This run uses the ASAP7 PDK with modified .lib files. The gates' delay, capacitance and power values were changed, so the results differ from those of the original ASAP7. The other PDK files (.lef, .gds, wire RC) are unchanged.

--- config.mk ---
export PLATFORM = asap7
export DESIGN_NAME = branch_hazard_unit
export DESIGN_NICKNAME = d
export VERILOG_FILES = /design/src/rtl/mips_hazard_pkg.sv /design/src/rtl/hazard_src_check.sv /design/src/rtl/branch_hazard_unit.sv
export SDC_FILE = /design/constraint.sdc
export NUM_CORES = 1
export LEC_CHECK = 0
export BC_NLDM_LIB_FILES = /design/modified/asap7sc7p5t_AO_RVT_FF_nldm_211120.lib /design/modified/asap7sc7p5t_INVBUF_RVT_FF_nldm_220122.lib /design/modified/asap7sc7p5t_OA_RVT_FF_nldm_211120.lib /design/modified/asap7sc7p5t_SIMPLE_RVT_FF_nldm_211120.lib /design/modified/asap7sc7p5t_SEQ_RVT_FF_nldm_220123.lib
export BUFFER_PORTS_ARGS = -buffer_cell BUFx2_ASAP7_75t_R
export CORE_MARGIN = 1.2
export CORE_UTILIZATION = 58
export CORNER = BC
export DETAILED_ROUTE_END_ITERATION = 8
export GPL_TIMING_DRIVEN = 0
export PLACE_DENSITY_LB_ADDON = 0.08
export SKIP_CTS_REPAIR_TIMING = 1
export SLEW_MARGIN = 20
export SYNTH_ARGS = -nofsm -noshare
export SYNTH_HDL_FRONTEND = slang
export SYNTH_SLANG_ARGS = --single-unit
--- constraint.sdc ---
# times in ps, capacitances in fF
create_clock -name clk -period 330 [get_ports clk]
set_input_delay 33 -clock clk [delete_from_list [all_inputs] [get_ports clk]]
set_output_delay 33 -clock clk [all_outputs]
set_load 2 [all_outputs]
--- src/rtl/mips_hazard_pkg.sv ---
// rtl/mips_hazard_pkg.sv - shared forward-select codes and scoreboard slot type for the ID-stage hazard unit
package mips_hazard_pkg;

  localparam int HZ_REG_AW = 5;

  localparam logic [1:0] FWD_REGFILE = 2'b00;
  localparam logic [1:0] FWD_MEM     = 2'b01;
  localparam logic [1:0] FWD_EX      = 2'b10;

  typedef struct packed {
    logic                 valid;
    logic                 regwrite;
    logic                 memread;
    logic [HZ_REG_AW-1:0] wreg;
  } hz_slot_t;

endpackage

--- src/rtl/hazard_src_check.sv ---
// rtl/hazard_src_check.sv - per-source dependency check against the EX/MEM scoreboard slots
module hazard_src_check
  import mips_hazard_pkg::*;
#(
  parameter int REG_AW   = HZ_REG_AW,
  parameter int ZERO_REG = 0
) (
  input  logic [REG_AW-1:0] src,
  input  logic              uses,
  input  hz_slot_t          ex_slot,
  input  hz_slot_t          mem_slot,
  input  logic              is_branch,
  output logic [1:0]        fwd_sel,
  output logic              stall_req
);

  logic checked;
  logic ex_hit;
  logic mem_hit;

  assign checked = uses && (src != REG_AW'(ZERO_REG));
  assign ex_hit  = checked && ex_slot.valid && ex_slot.regwrite &&
                   (ex_slot.wreg != REG_AW'(ZERO_REG)) && (ex_slot.wreg == src);
  assign mem_hit = checked && mem_slot.valid && mem_slot.regwrite &&
                   (mem_slot.wreg != REG_AW'(ZERO_REG)) && (mem_slot.wreg == src);

  always_comb begin
    fwd_sel   = FWD_REGFILE;
    stall_req = 1'b0;
    if (is_branch) begin
      // The youngest producer wins; a load result is not available in time for the ID compare.
      if (ex_hit) begin
        if (ex_slot.memread) stall_req = 1'b1;
        else                 fwd_sel   = FWD_EX;
      end else if (mem_hit) begin
        if (mem_slot.memread) stall_req = 1'b1;
        else                  fwd_sel   = FWD_MEM;
      end
    end else begin
      stall_req = ex_hit && ex_slot.memread;
    end
  end

endmodule

--- src/rtl/branch_hazard_unit.sv ---
// rtl/branch_hazard_unit.sv - ID-stage branch forwarding and stall control; BRANCH_HAZARD_STATS_EN adds counters
module branch_hazard_unit
  import mips_hazard_pkg::*;
#(
  parameter int REG_AW   = HZ_REG_AW,
  parameter int ZERO_REG = 0
) (
  input  logic              clk,
  input  logic              rst_n,
  input  logic              id_valid,
  input  logic              id_is_branch,
  input  logic [REG_AW-1:0] id_rs,
  input  logic [REG_AW-1:0] id_rt,
  input  logic              id_uses_rs,
  input  logic              id_uses_rt,
  input  logic              id_regwrite,
  input  logic              id_memread,
  input  logic [REG_AW-1:0] id_wreg,
  input  logic              flush,
  output logic [1:0]        forwardrsd,
  output logic [1:0]        forwardrtd,
  output logic              stall
`ifdef BRANCH_HAZARD_STATS_EN
  ,
  output logic [31:0]       stall_cycles,
  output logic [31:0]       branch_fwd_cnt,
  output logic [15:0]       load_branch_stalls
`endif
);

  hz_slot_t   ex_slot;
  hz_slot_t   mem_slot;
  logic       is_branch;
  logic [1:0] rs_sel;
  logic [1:0] rt_sel;
  logic       rs_stall;
  logic       rt_stall;

  assign is_branch = id_valid && id_is_branch && !flush;

  hazard_src_check #(.REG_AW(REG_AW), .ZERO_REG(ZERO_REG)) u_rs_check (
    .src(id_rs), .uses(id_uses_rs), .ex_slot(ex_slot), .mem_slot(mem_slot),
    .is_branch(is_branch), .fwd_sel(rs_sel), .stall_req(rs_stall)
  );

  hazard_src_check #(.REG_AW(REG_AW), .ZERO_REG(ZERO_REG)) u_rt_check (
    .src(id_rt), .uses(id_uses_rt), .ex_slot(ex_slot), .mem_slot(mem_slot),
    .is_branch(is_branch), .fwd_sel(rt_sel), .stall_req(rt_stall)
  );

  // A flushed or empty ID slot never stalls; a stalled branch must not consume a forward.
  assign stall      = id_valid && !flush && (rs_stall || rt_stall);
  assign forwardrsd = stall ? FWD_REGFILE : rs_sel;
  assign forwardrtd = stall ? FWD_REGFILE : rt_sel;

  always_ff @(posedge clk or negedge rst_n) begin
    if (!rst_n) begin
      ex_slot  <= '0;
      mem_slot <= '0;
    end else begin
      mem_slot <= ex_slot;
      if (stall || flush || !id_valid) begin
        ex_slot <= '0;
      end else begin
        ex_slot.valid    <= 1'b1;
        ex_slot.regwrite <= id_regwrite;
        ex_slot.memread  <= id_memread;
        ex_slot.wreg     <= id_wreg;
      end
    end
  end

`ifdef BRANCH_HAZARD_STATS_EN
  always_ff @(posedge clk or negedge rst_n) begin
    if (!rst_n) begin
      stall_cycles       <= '0;
      branch_fwd_cnt     <= '0;
      load_branch_stalls <= '0;
    end else begin
      if (stall) stall_cycles <= stall_cycles + 32'd1;
      if (is_branch && ((forwardrsd != FWD_REGFILE) || (forwardrtd != FWD_REGFILE)))
        branch_fwd_cnt <= branch_fwd_cnt + 32'd1;
      if (stall && is_branch) load_branch_stalls <= load_branch_stalls + 16'd1;
    end
  end
`endif

endmodule

--- asap7_excerpts/config.mk ---
# From asap7/config.mk (excerpt)
# A value set with ?= is a default, which the design's own settings replace.
export DONT_USE_CELLS          = *x1p*_ASAP7* *xp*_ASAP7*
export DONT_USE_CELLS          += SDF* ICG*
export PLACE_DENSITY ?= 0.60
export MIN_ROUTING_LAYER       ?= M2
export MIN_CLK_ROUTING_LAYER   ?= M4
export MAX_ROUTING_LAYER       ?= M7
--- asap7_excerpts/tech.lef ---
# From asap7/lef/asap7_tech_1x_201209.lef (excerpt)
LAYER M2
  TYPE ROUTING ;
  DIRECTION HORIZONTAL ;
  WIDTH 0.018 ;
  PITCH 0.045 0.036 ;
END M2
LAYER M3
  TYPE ROUTING ;
  DIRECTION VERTICAL ;
  PITCH 0.036 ;
  WIDTH 0.018 ;
END M3
LAYER M4
  TYPE ROUTING ;
  DIRECTION HORIZONTAL ;
  PITCH 0.048 ;
  WIDTH 0.024 ;
END M4
LAYER M5
  TYPE ROUTING ;
  DIRECTION VERTICAL ;
  PITCH 0.048 ;
  WIDTH 0.024 ;
END M5
LAYER M6
  TYPE ROUTING ;
  DIRECTION HORIZONTAL ;
  PITCH 0.064 ;
  WIDTH 0.032 ;
END M6
LAYER M7
  TYPE ROUTING ;
  DIRECTION VERTICAL ;
  PITCH 0.064 ;
  WIDTH 0.032 ;
  TYPE ROUTING ;
  DIRECTION VERTICAL ;
END M7
# From asap7/lef/asap7sc7p5t_28_R_1x_220121a.lef (excerpt)
SITE asap7sc7p5t
  CLASS CORE ;
  SIZE 0.054 BY 0.270 ;
END asap7sc7p5t
--- asap7_excerpts/setRC.tcl ---
# From asap7/setRC.tcl (excerpt)
# kohm/um and fF/um, for estimates until the routed wires are extracted.
set_layer_rc -layer M2 -resistance 4.62311E-02 -capacitance 1.84542E-01
set_layer_rc -layer M3 -resistance 3.63251E-02 -capacitance 1.53955E-01
set_layer_rc -layer M4 -resistance 2.03083E-02 -capacitance 1.89434E-01
set_layer_rc -layer M5 -resistance 1.93005E-02 -capacitance 1.71593E-01
set_layer_rc -layer M6 -resistance 1.18619E-02 -capacitance 1.76146E-01
set_layer_rc -layer M7 -resistance 1.25311E-02 -capacitance 1.47030E-01
set_wire_rc -signal -resistance 3.23151E-02 -capacitance 1.73323E-01
set_wire_rc -clock -resistance 5.13971E-02 -capacitance 1.44549E-01
--- asap7_excerpts/modified/cells.lib ---
/* modified .lib (not the original values) */
/* Excerpt of the modified library that the flow read. It holds, for a selection of cell families,
   the type with the most instances after synthesis (run 1). Some cells of the worst setup path
   after synthesis (run 1) are included. Delay tables are given for some arcs of that path, cut to
   the rows and columns near its slews and loads. Of an arc's conditions, only those that set its
   delay on the path are kept. Further tables are examples, with their first few index points only.
   All files have the units and conditions of the first. Everything else is left out. */
/* /design/modified/asap7sc7p5t_AO_RVT_FF_nldm_211120.lib (modified) */
library (asap7sc7p5t_AO_RVT_FF_nldm_211120) {
  delay_model : table_lookup;
  capacitive_load_unit (1,ff);
  leakage_power_unit : "1pW";
  time_unit : "1ps";
  voltage_unit : "1V";
  nom_voltage : 0.77;
  lu_table_template (delay_template_7x7_x1) {
    variable_1 : input_net_transition;
    variable_2 : total_output_net_capacitance;
  }
  cell (AOI211x1_ASAP7_75t_R) {
    area : 0.17496;
    leakage_power () {
      value : 28.6563;
    }
    pin (Y) {
      direction : output;
      function : "(!A1 * !B * !C) + (!A2 * !B * !C)";
      max_capacitance : 46.08;
    }
    pin (A1) {
      direction : input;
      capacitance : 0.67767;
    }
    pin (A2) {
      direction : input;
      capacitance : 0.73778;
    }
    pin (B) {
      direction : input;
      capacitance : 0.721554;
    }
    pin (C) {
      direction : input;
      capacitance : 0.784163;
    }
  }
  cell (AOI22x1_ASAP7_75t_R) {
    area : 0.1458;
    pin (Y) {
      direction : output;
      function : "(!A1 * !B1) + (!A1 * !B2) + (!A2 * !B1) + (!A2 * !B2)";
      max_capacitance : 46.08;
      timing () {
        related_pin : "A1";
        timing_sense : negative_unate;
        timing_type : combinational;
        when : "(A2 * !B1 * B2)";
        cell_rise (delay_template_7x7_x1) {
          index_1 ("20, 40");
          index_2 ("0.72, 1.44, 2.88");
          values ( \
            "17.3445, 20.2293, 25.0931", \
            "22.6065, 26.224, 32.5139" \
          );
        }
      }
    }
    pin (A1) {
      direction : input;
      capacitance : 0.887193;
    }
    pin (A2) {
      direction : input;
      capacitance : 0.98787;
    }
    pin (B1) {
      direction : input;
      capacitance : 0.816361;
    }
    pin (B2) {
      direction : input;
      capacitance : 0.923934;
    }
  }
}
/* /design/modified/asap7sc7p5t_INVBUF_RVT_FF_nldm_220122.lib (modified) */
library (asap7sc7p5t_INVBUF_RVT_FF_nldm_211120) {
  lu_table_template (delay_template_7x7_x1) {
    variable_1 : input_net_transition;
    variable_2 : total_output_net_capacitance;
  }
  power_lut_template (power_template_7x7_x1) {
    variable_1 : input_transition_time;
    variable_2 : total_output_net_capacitance;
  }
  cell (BUFx2_ASAP7_75t_R) {
    area : 0.0729;
    pin (Y) {
      direction : output;
      function : "A";
      max_capacitance : 92.16;
      timing () {
        related_pin : "A";
        timing_sense : positive_unate;
        timing_type : combinational;
        cell_rise (delay_template_7x7_x1) {
          index_1 ("20, 40, 80");
          index_2 ("2.88, 5.76");
          values ( \
            "18.0422, 21.8489", \
            "21.5611, 25.3804", \
            "26.1344, 30.0429" \
          );
        }
      }
    }
    pin (A) {
      direction : input;
      capacitance : 0.473174;
    }
  }
  cell (BUFx6f_ASAP7_75t_R) {
    area : 0.1458;
    leakage_power () {
      value : 133.074;
    }
    pin (Y) {
      direction : output;
      function : "A";
      max_capacitance : 184.32;
      internal_power () {
        related_pin : "A";
        rise_power (power_template_7x7_x1) {
          index_1 ("5, 10, 20");
          index_2 ("2.88, 5.76, 11.52");
          values ( \
            "0.825809, 0.859551, 0.89938", \
            "0.805622, 0.837439, 0.865848", \
            "0.796787, 0.819861, 0.834854" \
          );
        }
      }
    }
    pin (A) {
      direction : input;
      capacitance : 1.09319;
    }
  }
  cell (INVx1_ASAP7_75t_R) {
    area : 0.04374;
    leakage_power () {
      value : 25.4406;
    }
    pin (Y) {
      direction : output;
      function : "!A";
      max_capacitance : 46.08;
      timing () {
        related_pin : "A";
        timing_sense : negative_unate;
        timing_type : combinational;
        cell_rise (delay_template_7x7_x1) {
          index_1 ("5, 10, 20");
          index_2 ("0.72, 1.44, 2.88");
          values ( \
            "8.39134, 11.582, 17.8299", \
            "10.7793, 14.299, 20.5188", \
            "14.1587, 18.834, 26.2011" \
          );
        }
      }
    }
    pin (A) {
      direction : input;
      capacitance : 0.60167;
    }
  }
}
/* /design/modified/asap7sc7p5t_OA_RVT_FF_nldm_211120.lib (modified) */
library (asap7sc7p5t_OA_RVT_FF_nldm_211120) {
  lu_table_template (delay_template_7x7_x1) {
    variable_1 : input_net_transition;
    variable_2 : total_output_net_capacitance;
  }
  cell (OA211x2_ASAP7_75t_R) {
    area : 0.11664;
    leakage_power () {
      value : 67.0207;
    }
    pin (Y) {
      direction : output;
      function : "(A1 * B * C) + (A2 * B * C)";
      max_capacitance : 92.16;
    }
    pin (A1) {
      direction : input;
      capacitance : 0.400463;
    }
    pin (A2) {
      direction : input;
      capacitance : 0.42211;
    }
    pin (B) {
      direction : input;
      capacitance : 0.323393;
    }
    pin (C) {
      direction : input;
      capacitance : 0.330973;
    }
  }
  cell (OA21x2_ASAP7_75t_R) {
    area : 0.10206;
    pin (Y) {
      direction : output;
      function : "(A1 * B) + (A2 * B)";
      max_capacitance : 92.16;
      timing () {
        related_pin : "A1";
        timing_sense : positive_unate;
        timing_type : combinational;
        cell_rise (delay_template_7x7_x1) {
          index_1 ("5, 10, 20");
          index_2 ("1.44, 2.88");
          values ( \
            "17.0425, 19.8", \
            "18.635, 21.3931", \
            "21.6881, 24.4178" \
          );
        }
      }
    }
    pin (A1) {
      direction : input;
      capacitance : 0.457584;
    }
    pin (A2) {
      direction : input;
      capacitance : 0.479883;
    }
    pin (B) {
      direction : input;
      capacitance : 0.470878;
    }
  }
}
/* /design/modified/asap7sc7p5t_SIMPLE_RVT_FF_nldm_211120.lib (modified) */
library (asap7sc7p5t_SIMPLE_RVT_FF_nldm_250407) {
  lu_table_template (delay_template_7x7) {
    variable_1 : input_net_transition;
    variable_2 : total_output_net_capacitance;
  }
  power_lut_template (power_template_7x7) {
    variable_1 : input_transition_time;
    variable_2 : total_output_net_capacitance;
  }
  cell (AND3x1_ASAP7_75t_R) {
    area : 0.08748;
    cell_leakage_power : 34.1756;
    leakage_power () {
      value : 34.1756;
    }
    pin (Y) {
      direction : output;
      function : "(A * B * C)";
      max_capacitance : 46.08;
      timing () {
        related_pin : "A";
        timing_sense : positive_unate;
        timing_type : combinational;
        cell_rise (delay_template_7x7) {
          index_1 ("5, 10, 20");
          index_2 ("0.72, 1.44, 2.88");
          values ( \
            "17.1568, 19.9452, 24.7066", \
            "18.5246, 21.2975, 26.0515", \
            "21.2359, 24.0233, 28.7923" \
          );
        }
      }
    }
    pin (A) {
      direction : input;
      capacitance : 0.653322;
    }
    pin (B) {
      direction : input;
      capacitance : 0.612447;
    }
    pin (C) {
      direction : input;
      capacitance : 0.645417;
    }
  }
  cell (NAND2x1_ASAP7_75t_R) {
    area : 0.08748;
    cell_leakage_power : 35.0509;
    leakage_power () {
      value : 35.0509;
    }
    pin (Y) {
      direction : output;
      function : "(!A) + (!B)";
      max_capacitance : 46.08;
      timing () {
        related_pin : "A";
        timing_sense : negative_unate;
        timing_type : combinational;
        cell_rise (delay_template_7x7) {
          index_1 ("5, 10, 20");
          index_2 ("0.72, 1.44, 2.88");
          values ( \
            "7.44474, 9.36691, 13.1033", \
            "9.01822, 10.9519, 14.7137", \
            "11.8025, 14.1033, 18.0134" \
          );
        }
      }
    }
    pin (A) {
      direction : input;
      capacitance : 0.960292;
    }
    pin (B) {
      direction : input;
      capacitance : 0.961689;
    }
  }
  cell (NOR3x1_ASAP7_75t_R) {
    area : 0.16038;
    cell_leakage_power : 24.7282;
    leakage_power () {
      value : 24.7282;
    }
    pin (Y) {
      direction : output;
      function : "(!A * !B * !C)";
      max_capacitance : 46.08;
      timing () {
        related_pin : "A";
        timing_sense : negative_unate;
        timing_type : combinational;
        cell_rise (delay_template_7x7) {
          index_1 ("5, 10");
          index_2 ("0.72, 1.44, 2.88");
          values ( \
            "6.68008, 8.73536, 12.6866", \
            "8.03679, 10.1196, 14.0819" \
          );
        }
      }
    }
    pin (A) {
      direction : input;
      capacitance : 1.33476;
    }
    pin (B) {
      direction : input;
      capacitance : 1.29874;
    }
    pin (C) {
      direction : input;
      capacitance : 1.2622;
    }
  }
  cell (OR5x1_ASAP7_75t_R) {
    area : 0.11664;
    cell_leakage_power : 53.8466;
    leakage_power () {
      value : 53.8466;
    }
    pin (Y) {
      direction : output;
      function : "(A) + (B) + (C) + (D) + (E)";
      max_capacitance : 46.08;
      timing () {
        related_pin : "D";
        timing_sense : positive_unate;
        timing_type : combinational;
        cell_fall (delay_template_7x7) {
          index_1 ("5, 10");
          index_2 ("1.44, 2.88, 5.76, 11.52");
          values ( \
            "32.8226, 37.7733, 45.9276, 60.0699", \
            "33.7204, 38.6584, 46.8219, 60.951" \
          );
        }
      }
      timing () {
        related_pin : "E";
        timing_sense : positive_unate;
        timing_type : combinational;
        cell_fall (delay_template_7x7) {
          index_1 ("10, 20, 40");
          index_2 ("0.72, 1.44, 2.88");
          values ( \
            "31.0501, 34.0907, 39.0467", \
            "32.4464, 35.4893, 40.4384", \
            "34.729, 37.7861, 42.7403" \
          );
        }
      }
    }
    pin (A) {
      direction : input;
      capacitance : 0.425505;
    }
    pin (B) {
      direction : input;
      capacitance : 0.391858;
    }
    pin (C) {
      direction : input;
      capacitance : 0.390355;
    }
    pin (D) {
      direction : input;
      capacitance : 0.39066;
    }
    pin (E) {
      direction : input;
      capacitance : 0.421237;
    }
  }
  cell (TIEHIx1_ASAP7_75t_R) {
    area : 0.04374;
    cell_leakage_power : 0.639986;
    leakage_power () {
      value : 0.639986;
    }
    pin (H) {
      direction : output;
      function : "1";
    }
  }
  cell (XNOR2x1_ASAP7_75t_R) {
    area : 0.17496;
    pin (Y) {
      direction : output;
      function : "(A * B) + (!A * !B)";
      max_capacitance : 46.08;
      timing () {
        related_pin : "B";
        timing_sense : positive_unate;
        timing_type : combinational;
        when : "A";
        cell_fall (delay_template_7x7) {
          index_1 ("10, 20, 40");
          index_2 ("0.72, 1.44");
          values ( \
            "18.2409, 20.4254", \
            "21.9793, 24.1633", \
            "27.34, 29.5915" \
          );
        }
      }
    }
    pin (A) {
      direction : input;
      capacitance : 1.22729;
    }
    pin (B) {
      direction : input;
      capacitance : 1.24045;
    }
  }
  cell (XOR2x2_ASAP7_75t_R) {
    area : 0.16038;
    cell_leakage_power : 100.941;
    leakage_power () {
      value : 100.941;
    }
    pin (Y) {
      direction : output;
      function : "(A * !B) + (!A * B)";
      max_capacitance : 92.16;
      internal_power () {
        related_pin : "B";
        rise_power (power_template_7x7) {
          index_1 ("5, 10");
          index_2 ("1.44, 2.88, 5.76");
          values ( \
            "1.14205, 1.15398, 1.17366", \
            "1.13123, 1.14557, 1.16115" \
          );
        }
      }
    }
    pin (A) {
      direction : input;
      capacitance : 0.726953;
    }
    pin (B) {
      direction : input;
      capacitance : 0.78967;
    }
  }
}
/* /design/modified/asap7sc7p5t_SEQ_RVT_FF_nldm_220123.lib (modified) */
library (asap7sc7p5t_SEQ_RVT_FF_nldm_220123) {
  lu_table_template (delay_template_7x7) {
    variable_1 : input_net_transition;
    variable_2 : total_output_net_capacitance;
  }
  power_lut_template (passive_power_template_7x1) {
    variable_1 : input_transition_time;
  }
  cell (DFFASRHQNx1_ASAP7_75t_R) {
    area : 0.37908;
    leakage_power () {
      value : 158.257;
    }
    pin (QN) {
      direction : output;
      function : "IQN";
      max_capacitance : 46.08;
      timing () {
        related_pin : "CLK";
        timing_sense : non_unate;
        timing_type : rising_edge;
        cell_fall (delay_template_7x7) {
          index_1 ("5, 10");
          index_2 ("2.88, 5.76");
          values ( \
            "41.6134, 50.187", \
            "42.9821, 51.5532" \
          );
        }
      }
    }
    pin (CLK) {
      direction : input;
      capacitance : 0.377364;
      internal_power () {
        when : "(!D * !RESETN * !SETN * !QN)";
        rise_power (passive_power_template_7x1) {
          index_1 ("5, 10, 20");
          values ( \
            "0.31443, 0.30988, 0.305474" \
          );
        }
      }
    }
    pin (D) {
      direction : input;
      capacitance : 0.467572;
    }
    pin (RESETN) {
      direction : input;
      capacitance : 0.602182;
    }
    pin (SETN) {
      direction : input;
      capacitance : 0.873345;
    }
    ff (IQN,IQNN) {
      clear : "!SETN";
      clocked_on : "CLK";
      next_state : "!D";
      preset : "!RESETN";
    }
  }
}
# results with the modified .lib
======== Use of the excerpt's cells after synthesis (run 1) ========
instances and area
  library cell                  count  area (um2)
  DFFASRHQNx1                   16     6.065
  INVx1                         13     0.569
  XOR2x2                        10     1.604
  OA211x2                       9      1.050
  AND3x1                        9      0.787
  BUFx6f                        8      1.166
  XNOR2x1                       5      0.875
  OR5x1                         5      0.583
  BUFx2                         5      0.364
  NAND2x1                       2      0.175
  AOI211x1                      1      0.175
  NOR3x1                        1      0.160
  AOI22x1                       1      0.146
  OA21x2                        1      0.102
  TIEHIx1                       1      0.044
  types not in the excerpt (9)  19     2.260
  total                         106    16.125

======== Worst setup path after synthesis (run 1), arc by arc ========
No wires, ideal clock.
start of the path
  path type ............................... register to output
  clock arrival at the launching flip-flop .. 0.0 ps
arcs
  library cell  pins       edges         slew at the input (ps)  load capacitance (fF)  cell delay (ps)  arrival at the output (ps)
  DFFASRHQNx1   CLK to QN  rise to fall  0.0                     3.02                   40.7             40.7
  XNOR2x1       B to Y     fall to fall  24.5                    0.42                   22.3             62.9
  OR5x1         E to Y     fall to fall  12.0                    0.39                   29.9             92.9
  OR5x1         D to Y     fall to fall  9.1                     3.28                   39.6             132.5
  AOI22x1       A1 to Y    fall to rise  23.5                    0.87                   18.9             151.4
  BUFx2         A to Y     rise to rise  22.0                    4.50                   20.5             172.0
  OA21x2        A1 to Y    rise to rise  15.5                    2.00                   21.4             193.3
at the end point
  data arrival time ....................... 193.3 ps
  data required time ...................... 297.0 ps
  setup slack ............................. 103.7 ps

# results with the modified .lib
==> impl_results.md, run 1 <==
- Post-DRT Antenna Nets: 0
- Largest net degree at the start of global routing: 17
- I/O Pins: 29
- Distinct cells, synth: 24
- Main combinational cell family by area after synthesis: XOR/XNOR gates
- R2R depth: 7
- CP arrival: 249 ps
- Share of layout cells above drive strength 1: 46.36%
- Outcome: complete, no violations
- Worst r2r src: ex_slot[2]$_DFF_PN0_
- Most frequent cells in the layout: BUFx2 (35), DFFASRHQNx1 (16), TIEHIx1 (16)
- Worst skew pair latency: around 27 ps
- Commonest non-fill, non-tap cell in the layout: BUFx2
- Async S/R FF share, synth: 100.0%
- Overall die height: approximately 7.7 µm
- TritonCTS clock tree: built
- GRT Total Usage: 6.281%
- Startpoint Class: flip-flop
- Worst-margin pin slew: 61.51 ps
- Crit. Startpoint: ex_slot[2]$_DFF_PN0_
- P&R area growth vs syn: 24.14%
- First-pass GRT wire length: 481 µm
- RSZ-0062 raised after global routing: no
- Port Buffers: 27
- # diodes: 0
- Bufs on Longest Clock Path: 2
- Via density: 6.021
- Clock skew: ~1.4 ps
- Die ar.: 58.86 µm²
- XOR/XNOR share of the synthesized area: just over 20%
- Post-DP HPWL: 247.5 µm
- HP Class: input pin to asynchronous set/reset pin
- CP max FO: 10
- Vias after detailed routing: around 1100
- CP required: 297 ps
- Register area share after synthesis: 37.61%
- Fin crit period: about 280 ps
- GPL Wtd Cong: 0.5333
- Fin. max-slew vios: 0
- Drt initial violations: 21
- Yosys top cell by area: DFFASRHQNx1
- CORE AREA: 25.19 µm²
- Simple-gate share of the synthesized area: 18.17%
- GR Overflow Total: 0
- Net count, final: 177
- CP Capture Type: primary output
- DRC viols: 0
- DIE WIDTH: 7.672 µm
- Compound-cell area share of the yosys netlist: 10.58%
- Clock sinks: 16
- Fin. Hold Viols: 0
- Syn avg cell area: 0.1521 µm²
- Aggregate routed wire length: 288 µm
- Area contributors post-synth: DFFASRHQNx1 (38%), XOR2x2 (9.9%), BUFx6f (7.2%)
- Mapped cell area: 16.13 µm²
- Warnings, synthesis: 1
- Vias in the first global route: 1117
- Mapped Cells: 106
- Drt wl/cell: approximately 1.5 µm
- Dpl cell area: 19.80 µm²
- Setup Viol. Count Final: 0
- Post-synth top flop: DFFASRHQNx1
- Maximum vdd drop: 2.780 mV
- PwrDens: around 5900 mW/mm²
- FF+latch count, synth: 16
- Fmax: 3545 MHz
- Row count: 18
- TNS Setup: 0 ps
- TritonCTS Buffers: 3
- First-pass DRT Iterations: 2
- WS Path Type: flip-flop to primary output
- Post-synthesis adder-cell area fraction: 0%
- Post-synth top area share: 37.61%
- H-tree depth: 1
- P_leak: 0.006863 µW
- Fin area: 20.02 µm²
- Maxcap violations: 0
- CTS clk-pin slew, worst paths: 14 ps
- Max transition margin: around four fifths
- Tcrit/Tclk final: 85.48%
- Root buffer cell: BUFx2
- Initial Util: 64.00%
## power breakdown
group          internal, µW  leakage (µW)  switching [µW]
clock                  15.7     0.0000665            16.6
sequential             46.8       0.00140            2.79
combinational          24.7       0.00539            12.1
total                  87.2       0.00686            31.5
## cell families after synthesis
kind of cell,count (synthesis)
and+or+nand+nor,29
buffers and inverters,26
xor gates and xnor gates,20
DFF,16
AOI/OAI and AO/OA,14
other,1
## flip-flops by register name, summed over array words and instances, names as in the netlist
register	cells
ex_slot	8
mem_slot	8
## critical path, stage by stage, from the launching register on
cell	delay, ps
DFFASRHQNx1	46
XNOR2x1	24
OR5x1	31
OR5x1	41
AOI22x1	22
BUFx2	22
OA21x2	20
BUFx2	13
## final timing paths
check / endpoint / slack (ps)
min: ex_slot[1]$_DFF_PN0_ / 8
max: forwardrsd[1] / 48
min reg2reg: mem_slot[6]$_DFF_PN0_ / 36
max in group asynchronous: mem_slot[6]$_DFF_PN0_ / 312
max reg2reg: ex_slot[6]$_DFF_PN0_ / 94
min in group clk: mem_slot[6]$_DFF_PN0_ / 36
## cell type report
cell class	instances	area, µm²
Sequential cell	16	6.065
Multi-Input combinational cell	63	7.917
Tap cell	36	1.050
Fill cell	126	5.176
Tie cell	16	0.6998
Buffer	13	1.531
Inverter	13	0.5686
Clock buffer	3	0.2187
Timing Repair Buffer	27	1.968
## per-stage QoR
step	power [µW]	worst slack, ps	std cells	utilization [%]	hold slack (ps)
after CTS	119.3	49.28	187	79.46	8.102
final	118.7	47.93	187	79.46	8.142
after floorplan	75.68	103.7	121	-	17.96
after global placement	86.63	81.06	184	78.59	34.67
after detailed placement	87.42	80.54	184	78.59	35.60
after global routing	123.0	39.74	187	79.46	8.400
## synthesized netlist by cell type (all sizes together) (2+ instances only)
cell        n
XOR2       10
AND3        9
XNOR2      10
DFFASRHQN  16
INV        13
AND4        5
AND5        3
NAND2       2
OR5         5
BUF        13
OA211       9
## layer usage
layer | GRT usage [%] | vias up | wire length [µm]
M7 | 0 | - | 0
M6 | 0 | 0 | 0
M5 | 3.037 | 0 | 16
M4 | 2.117 | 14 | 28
M3 | 12.40 | 71 | 144
M2 | 13.21 | 608 | 99
M1 | - | 433 | -
Note: power is estimated with default switching activity, not from simulation.
==> inputs of run 2 (changes only) <==
Settings changed: PLACE_DENSITY from default to 0.95, PLACE_DENSITY_LB_ADDON 0.08 to default.
# results with the modified .lib
==> run 2 against run 1 <==
  * Die area stayed put
  * Cell count is 0.53% higher
  * Core utilization is 0.69 points higher
  * Sequential cell count stayed put
  * Clock-buffer cell count is 1 higher
==> impl_results.md, run 2 (synthesis results as in run 1) <==
- Crit. Startpoint: ex_slot[2]$_DFF_PN0_
- Post-DP HPWL: 255.7 µm
- Reg-to-reg setup timing slack: 93 ps
- FF+latch area: around 6.1 µm²
- PwrDens: 6816 mW/mm²
- Outcome: complete, no violations
- Regs by FF count: ex_slot: 8 flops, mem_slot: 8 flops
- Sequential share of power: 36.0%
- TNS Setup: 0 ps
- Sw frac: between 20% and 30%
- GR Overflow Total: 0
- Net Sw Power: 33.39 µW
- Most frequent cells in the layout: BUFx2 (35), DFFASRHQNx1 (16), TIEHIx1 (16)
- CTS clk-pin slew, worst paths: about 15 ps
- Area of the multi-input gates: 7.917 µm²
- Port Buffers: 27
- DP Cell Count: 184
- First-pass DRT Iterations: 2
- GPL Wtd Cong: 0.4718
- Fmax: about 3500 MHz
- CORE AREA: 25.19 µm²
- Drt initial violations: 21
- Largest net degree at the start of global routing: 17
- Share of layout cells above drive strength 1: 46.71%
- HP Class: input pin to asynchronous set/reset pin
- Net count, final: 177
- P_leak: 0.006941 µW
- Clock share of power: 37.0%
- Bufs on Longest Clock Path: 2
- Tcrit/Tclk final: 86.39%
- Worst skew pair latency: 28 ps
- Dpl cell area: 19.80 µm²
- WS Path Type: flip-flop to primary output
- GRT Total Usage: 6.836%
- Fin. max-slew vios: 0
- Vias after detailed routing: 1133
- CP required: roughly 300 ps
- Fin. Hold Viols: 0
- Clock skew: 1.595 ps
- Fin crit period: 285.1 ps
- Setup ws final: 44.93 ps
- Aggregate routed wire length: about 310 µm
- Initial Util: between 60% and 70%
- Worst r2r src: ex_slot[2]$_DFF_PN0_
- Maximum vdd drop: ~3.7 mV
- Internal power: 104.2 µW
- First-pass GRT wire length: 507 µm
- Max transition margin: 80.81%
- Worst-margin pin slew: 61.42 ps
- P&R area growth vs syn: 25.23%
- Setup Viol. Count Final: 0
- Startpoint Class: flip-flop
- Root buffer cell: BUFx2
- Post-Place Worst Slack: 81.31 ps
- Die ar.: 58.86 µm²
- Commonest non-fill, non-tap cell in the layout: BUFx2
- # fillers: 108
- Fin area: roughly 20 µm²
- Maxcap violations: 0
- CP max FO: 10
- DRC viols: 0
- Clock sinks: 16
- TritonCTS clock tree: built
- Drt wl/cell: 1.633 µm
- Final cell count without fillers: 188
- TritonCTS Buffers: 3
- Row count: 18
- I/O Pins: 29
- Overall die height: 7.672 µm
- CP Capture Type: primary output
- # diodes: 0
- RSZ-0062 raised after global routing: no
- CP arrival: 252 ps
- DIE WIDTH: 7.672 µm
- Vias in the first global route: 1113
- Combinational fraction of design power: ~27%
- H-tree depth: 1
- Post-DRT Antenna Nets: 0
- Via density: 6.027
-- run 2: power groups by stage --
| stage | clock, µW | sequential (µW) | combinational (µW) |
|---|---|---|---|
| 2_1_floorplan | 0 | 50.2 | 25.4 |
| 3_3_place_gp | 0 | 50.6 | 35.8 |
| 3_5_place_dp | 0 | 50.7 | 36.9 |
| 4_1_cts | 51.4 | 49.6 | 37.0 |
| 5_1_grt | 53.7 | 49.7 | 38.8 |
| 6_report | 50.9 | 49.5 | 37.2 |
-- run 2: critical path: stages (launching register included) --
cell and delay [ps]:
DFFASRHQNx1 47, XNOR2x1 24, OR5x1 32, OR5x1 42, AOI22x1 23, BUFx2 22, OA21x2 20, BUFx2 14
-- run 2: through the flow --
stage          hold slack (ps)  utilization (%)  total power (µW)
2_1_floorplan            17.96                -             75.68
3_5_place_dp             35.63            78.59             87.57
3_3_place_gp             35.07            78.59             86.41
6_report                 6.754            80.15             137.6
4_1_cts                  6.956            80.15             137.9
5_1_grt                  7.733            80.15             142.1
-- run 2: path summary, 6_finish.rpt --
path,end,depth (start not counted)
setup reg to reg,ex_slot[7]$_DFF_PN0_,7
max in group asynchronous,mem_slot[4]$_DFF_PN0_,1
min in group clk,mem_slot[6]$_DFF_PN0_,1
hold / removal,ex_slot[3]$_DFF_PN0_,1
hold reg to reg,mem_slot[6]$_DFF_PN0_,1
setup / recovery,forwardrsd[1],7
-- run 2: layout make-up --
type                            count  share of cell area, %
Sequential cell                    16                  30.04
Buffer                             13                  7.581
Timing Repair Buffer               27                  9.747
Inverter                           13                  2.816
Tap cell                           36                  5.199
Multi-Input combinational cell     63                  39.21
Clock buffer                        4                  1.949
Tie cell                           16                  3.466
-- run 2: per-layer routing --
layer	up-vias	GRT usage, %	wire (µm)
M1	432	-	-
M2	626	12.84	100
M3	67	15.41	166
M4	8	1.694	30
M5	0	3.109	9
M6	0	0	0
M7	-	0	0
==> inputs of run 3 (changes only) <==
==> constraint.sdc (replaced) <==
# times in ps, capacitances in fF
create_clock -name clk -period 330 [get_ports clk]
set_input_delay 0 -clock clk [delete_from_list [all_inputs] [get_ports clk]]
set_output_delay 0 -clock clk [all_outputs]
set_load 2 [all_outputs]
# results with the modified .lib
==> run 3 against run 2 <==
  * Core utilization is 0.87 points higher
  * Die area unchanged
  * Sequential share of layout area shrank 0.32 points
  * First-iteration DRC count up 14%
==> impl_results.md, run 3 (synthesis results as in run 1) <==
- PwrDens: 6801 mW/mm²
- DP Cell Count: ~180
- M4 usage: 1.694%
- Most frequent cells in the layout: BUFx2 (38), DFFASRHQNx1 (16), TIEHIx1 (16)
- Drt initial violations: 24
- Share of layout cells above drive strength 1: 47.74%
- Clock sinks: 16
- GPL Wtd Cong: 0.4718
- Net count, final: 180
- Vias in the first global route: between 1000 and 1500
- Vias after detailed routing: 1112
- CORE AREA: roughly 25 µm²
- TNS Setup: 0 ps
- Critical Path Max Stage Delay: approximately 46 ps
- TritonCTS clock tree: built
- P_leak: between 0.007 and 0.008 µW
- GRT Total Usage: 6.836%
- Port Buffers: 27
- RSZ-0062 raised after global routing: no
- Global routing usage on M2: 12.84%
- GR Overflow Total: 0
- CP Capture Type: primary output
- Aggregate routed wire length: 309 µm
- Setup Viol. Count Final: 0
- Row count: 18
- # fillers: 107
- Fin crit period: 250.7 ps
- Setup ws final: 79.29 ps
- Max transition margin: between 80% and 90%
- Critical path cell sequence: XNOR2x1 -> OR5x1 -> OR5x1 -> AOI22x1 -> BUFx2 -> OA21x2 -> BUFx2
- R2R depth: 7
- H-tree depth: 1
- Drt wl/cell: 1.618 µm
- Clock skew: about 1.9 ps
- Overall die height: 7.672 µm
- Die ar.: slightly below 60 µm²
- P&R area growth vs syn: 26.59%
- Bufs on Longest Clock Path: 2
- Post-DP HPWL: 255.7 µm
- Outcome: complete, no violations
- I/O Pins: 29
- Root buffer cell: BUFx2
- DRC viols: 0
- Critical path's slowest cell: DFFASRHQNx1
- Startpoint Class: flip-flop
- HP Class: input pin to asynchronous set/reset pin
- First-pass GRT wire length: between 500 and 600 µm
- Fmax: roughly 4000 MHz
- Worst skew pair latency: 28 ps
- CP arrival: 251 ps
- Via density: between 5 and 6
- Post-DRT Antenna Nets: 0
- Fin. max-slew vios: 0
- Maximum vdd drop: 3.706 mV
- CP max FO: 10
- Post-Place Worst Slack: 99.00 ps
- Final cell count without fillers: 191
- CTS clk-pin slew, worst paths: 16 ps
- Grt M3 use: between 15 and 20%
- # diodes: 0
- Initial Util: 64.00%
- Commonest non-fill, non-tap cell in the layout: BUFx2
- Regs by FF count: ex_slot: 8 flops, mem_slot: 8 flops
- Most used routing layer: M3
- CP required: 330 ps
- Tcrit/Tclk final: 75.97%
- Worst-margin pin slew: between 60 and 70 ps
- Largest net degree at the start of global routing: 17
- TritonCTS Buffers: 3
- Maxcap violations: 0
- WS Path Type: flip-flop to primary output
- DIE WIDTH: 7.672 µm
- Fin. Hold Viols: 0
- First-pass DRT Iterations: 3
## run 3: through the flow
| stage | power (µW) | util, % | hold WS [ps] | cell area [µm²] |
|---|---|---|---|---|
| floorplan | 75.68 | - | -15.04 | 16.78 |
| global placement | 86.41 | 78.59 | 6.005 | 19.80 |
| detailed placement | 87.57 | 78.59 | 5.969 | 19.80 |
| CTS | 137.9 | 80.15 | -26.04 | 20.19 |
| global route | 143.1 | 81.02 | 6.591 | 20.41 |
| finish | 138.8 | 81.02 | 4.146 | 20.41 |
## run 3: metal layers
layer  up-vias  part of all wire, %  wire [µm]
M2         597                   32         99
M3          68                   54        166
M4           9                   10         31
M7           -                    0          0
M6           0                    0          0
M5           0                  3.6         11
M1         438                    -          -
## run 3: path summary, 6_finish.rpt
check / start / end / slack (ps)
max in group asynchronous: rst_n / mem_slot[4]$_DFF_PN0_ / 315
min in group clk: id_memread / ex_slot[5]$_DFF_PN0_ / 17
setup reg to reg: ex_slot[2]$_DFF_PN0_ / ex_slot[6]$_DFF_PN0_ / 95
hold / removal: rst_n / ex_slot[5]$_DFF_PN0_ / 4
hold reg to reg: ex_slot[6]$_DFF_PN0_ / mem_slot[6]$_DFF_PN0_ / 36
setup / recovery: ex_slot[2]$_DFF_PN0_ / forwardrsd[1] / 79
## run 3: cell type report
class                      instances  area [µm²]  share of cell area (%)
tie                               16      0.6998                   3.429
inverter                          13      0.5686                   2.786
tap                               36       1.050                   5.143
sequential                        16       6.065                   29.71
clock buffer                       4      0.3937                   1.929
timing repair buffer              30       2.187                   10.71
buffer                            13       1.531                   7.500
multi-input combinational         63       7.917                   38.79
## run 3: worst max-delay path: cells and delay by family (launching register included)
kind	cells	cell delay [ps]
xor+xnor	1	24
buf+inv	2	36
flops	1	46
simple gates	2	74
compound gates	2	42
## run 3: power by group
part / total, µW / switching (µW) / internal, µW
clock: 51.2 / 18.5 / 32.7
combinational: 38.1 / 12.6 / 25.5
sequential: 49.5 / 2.77 / 46.8
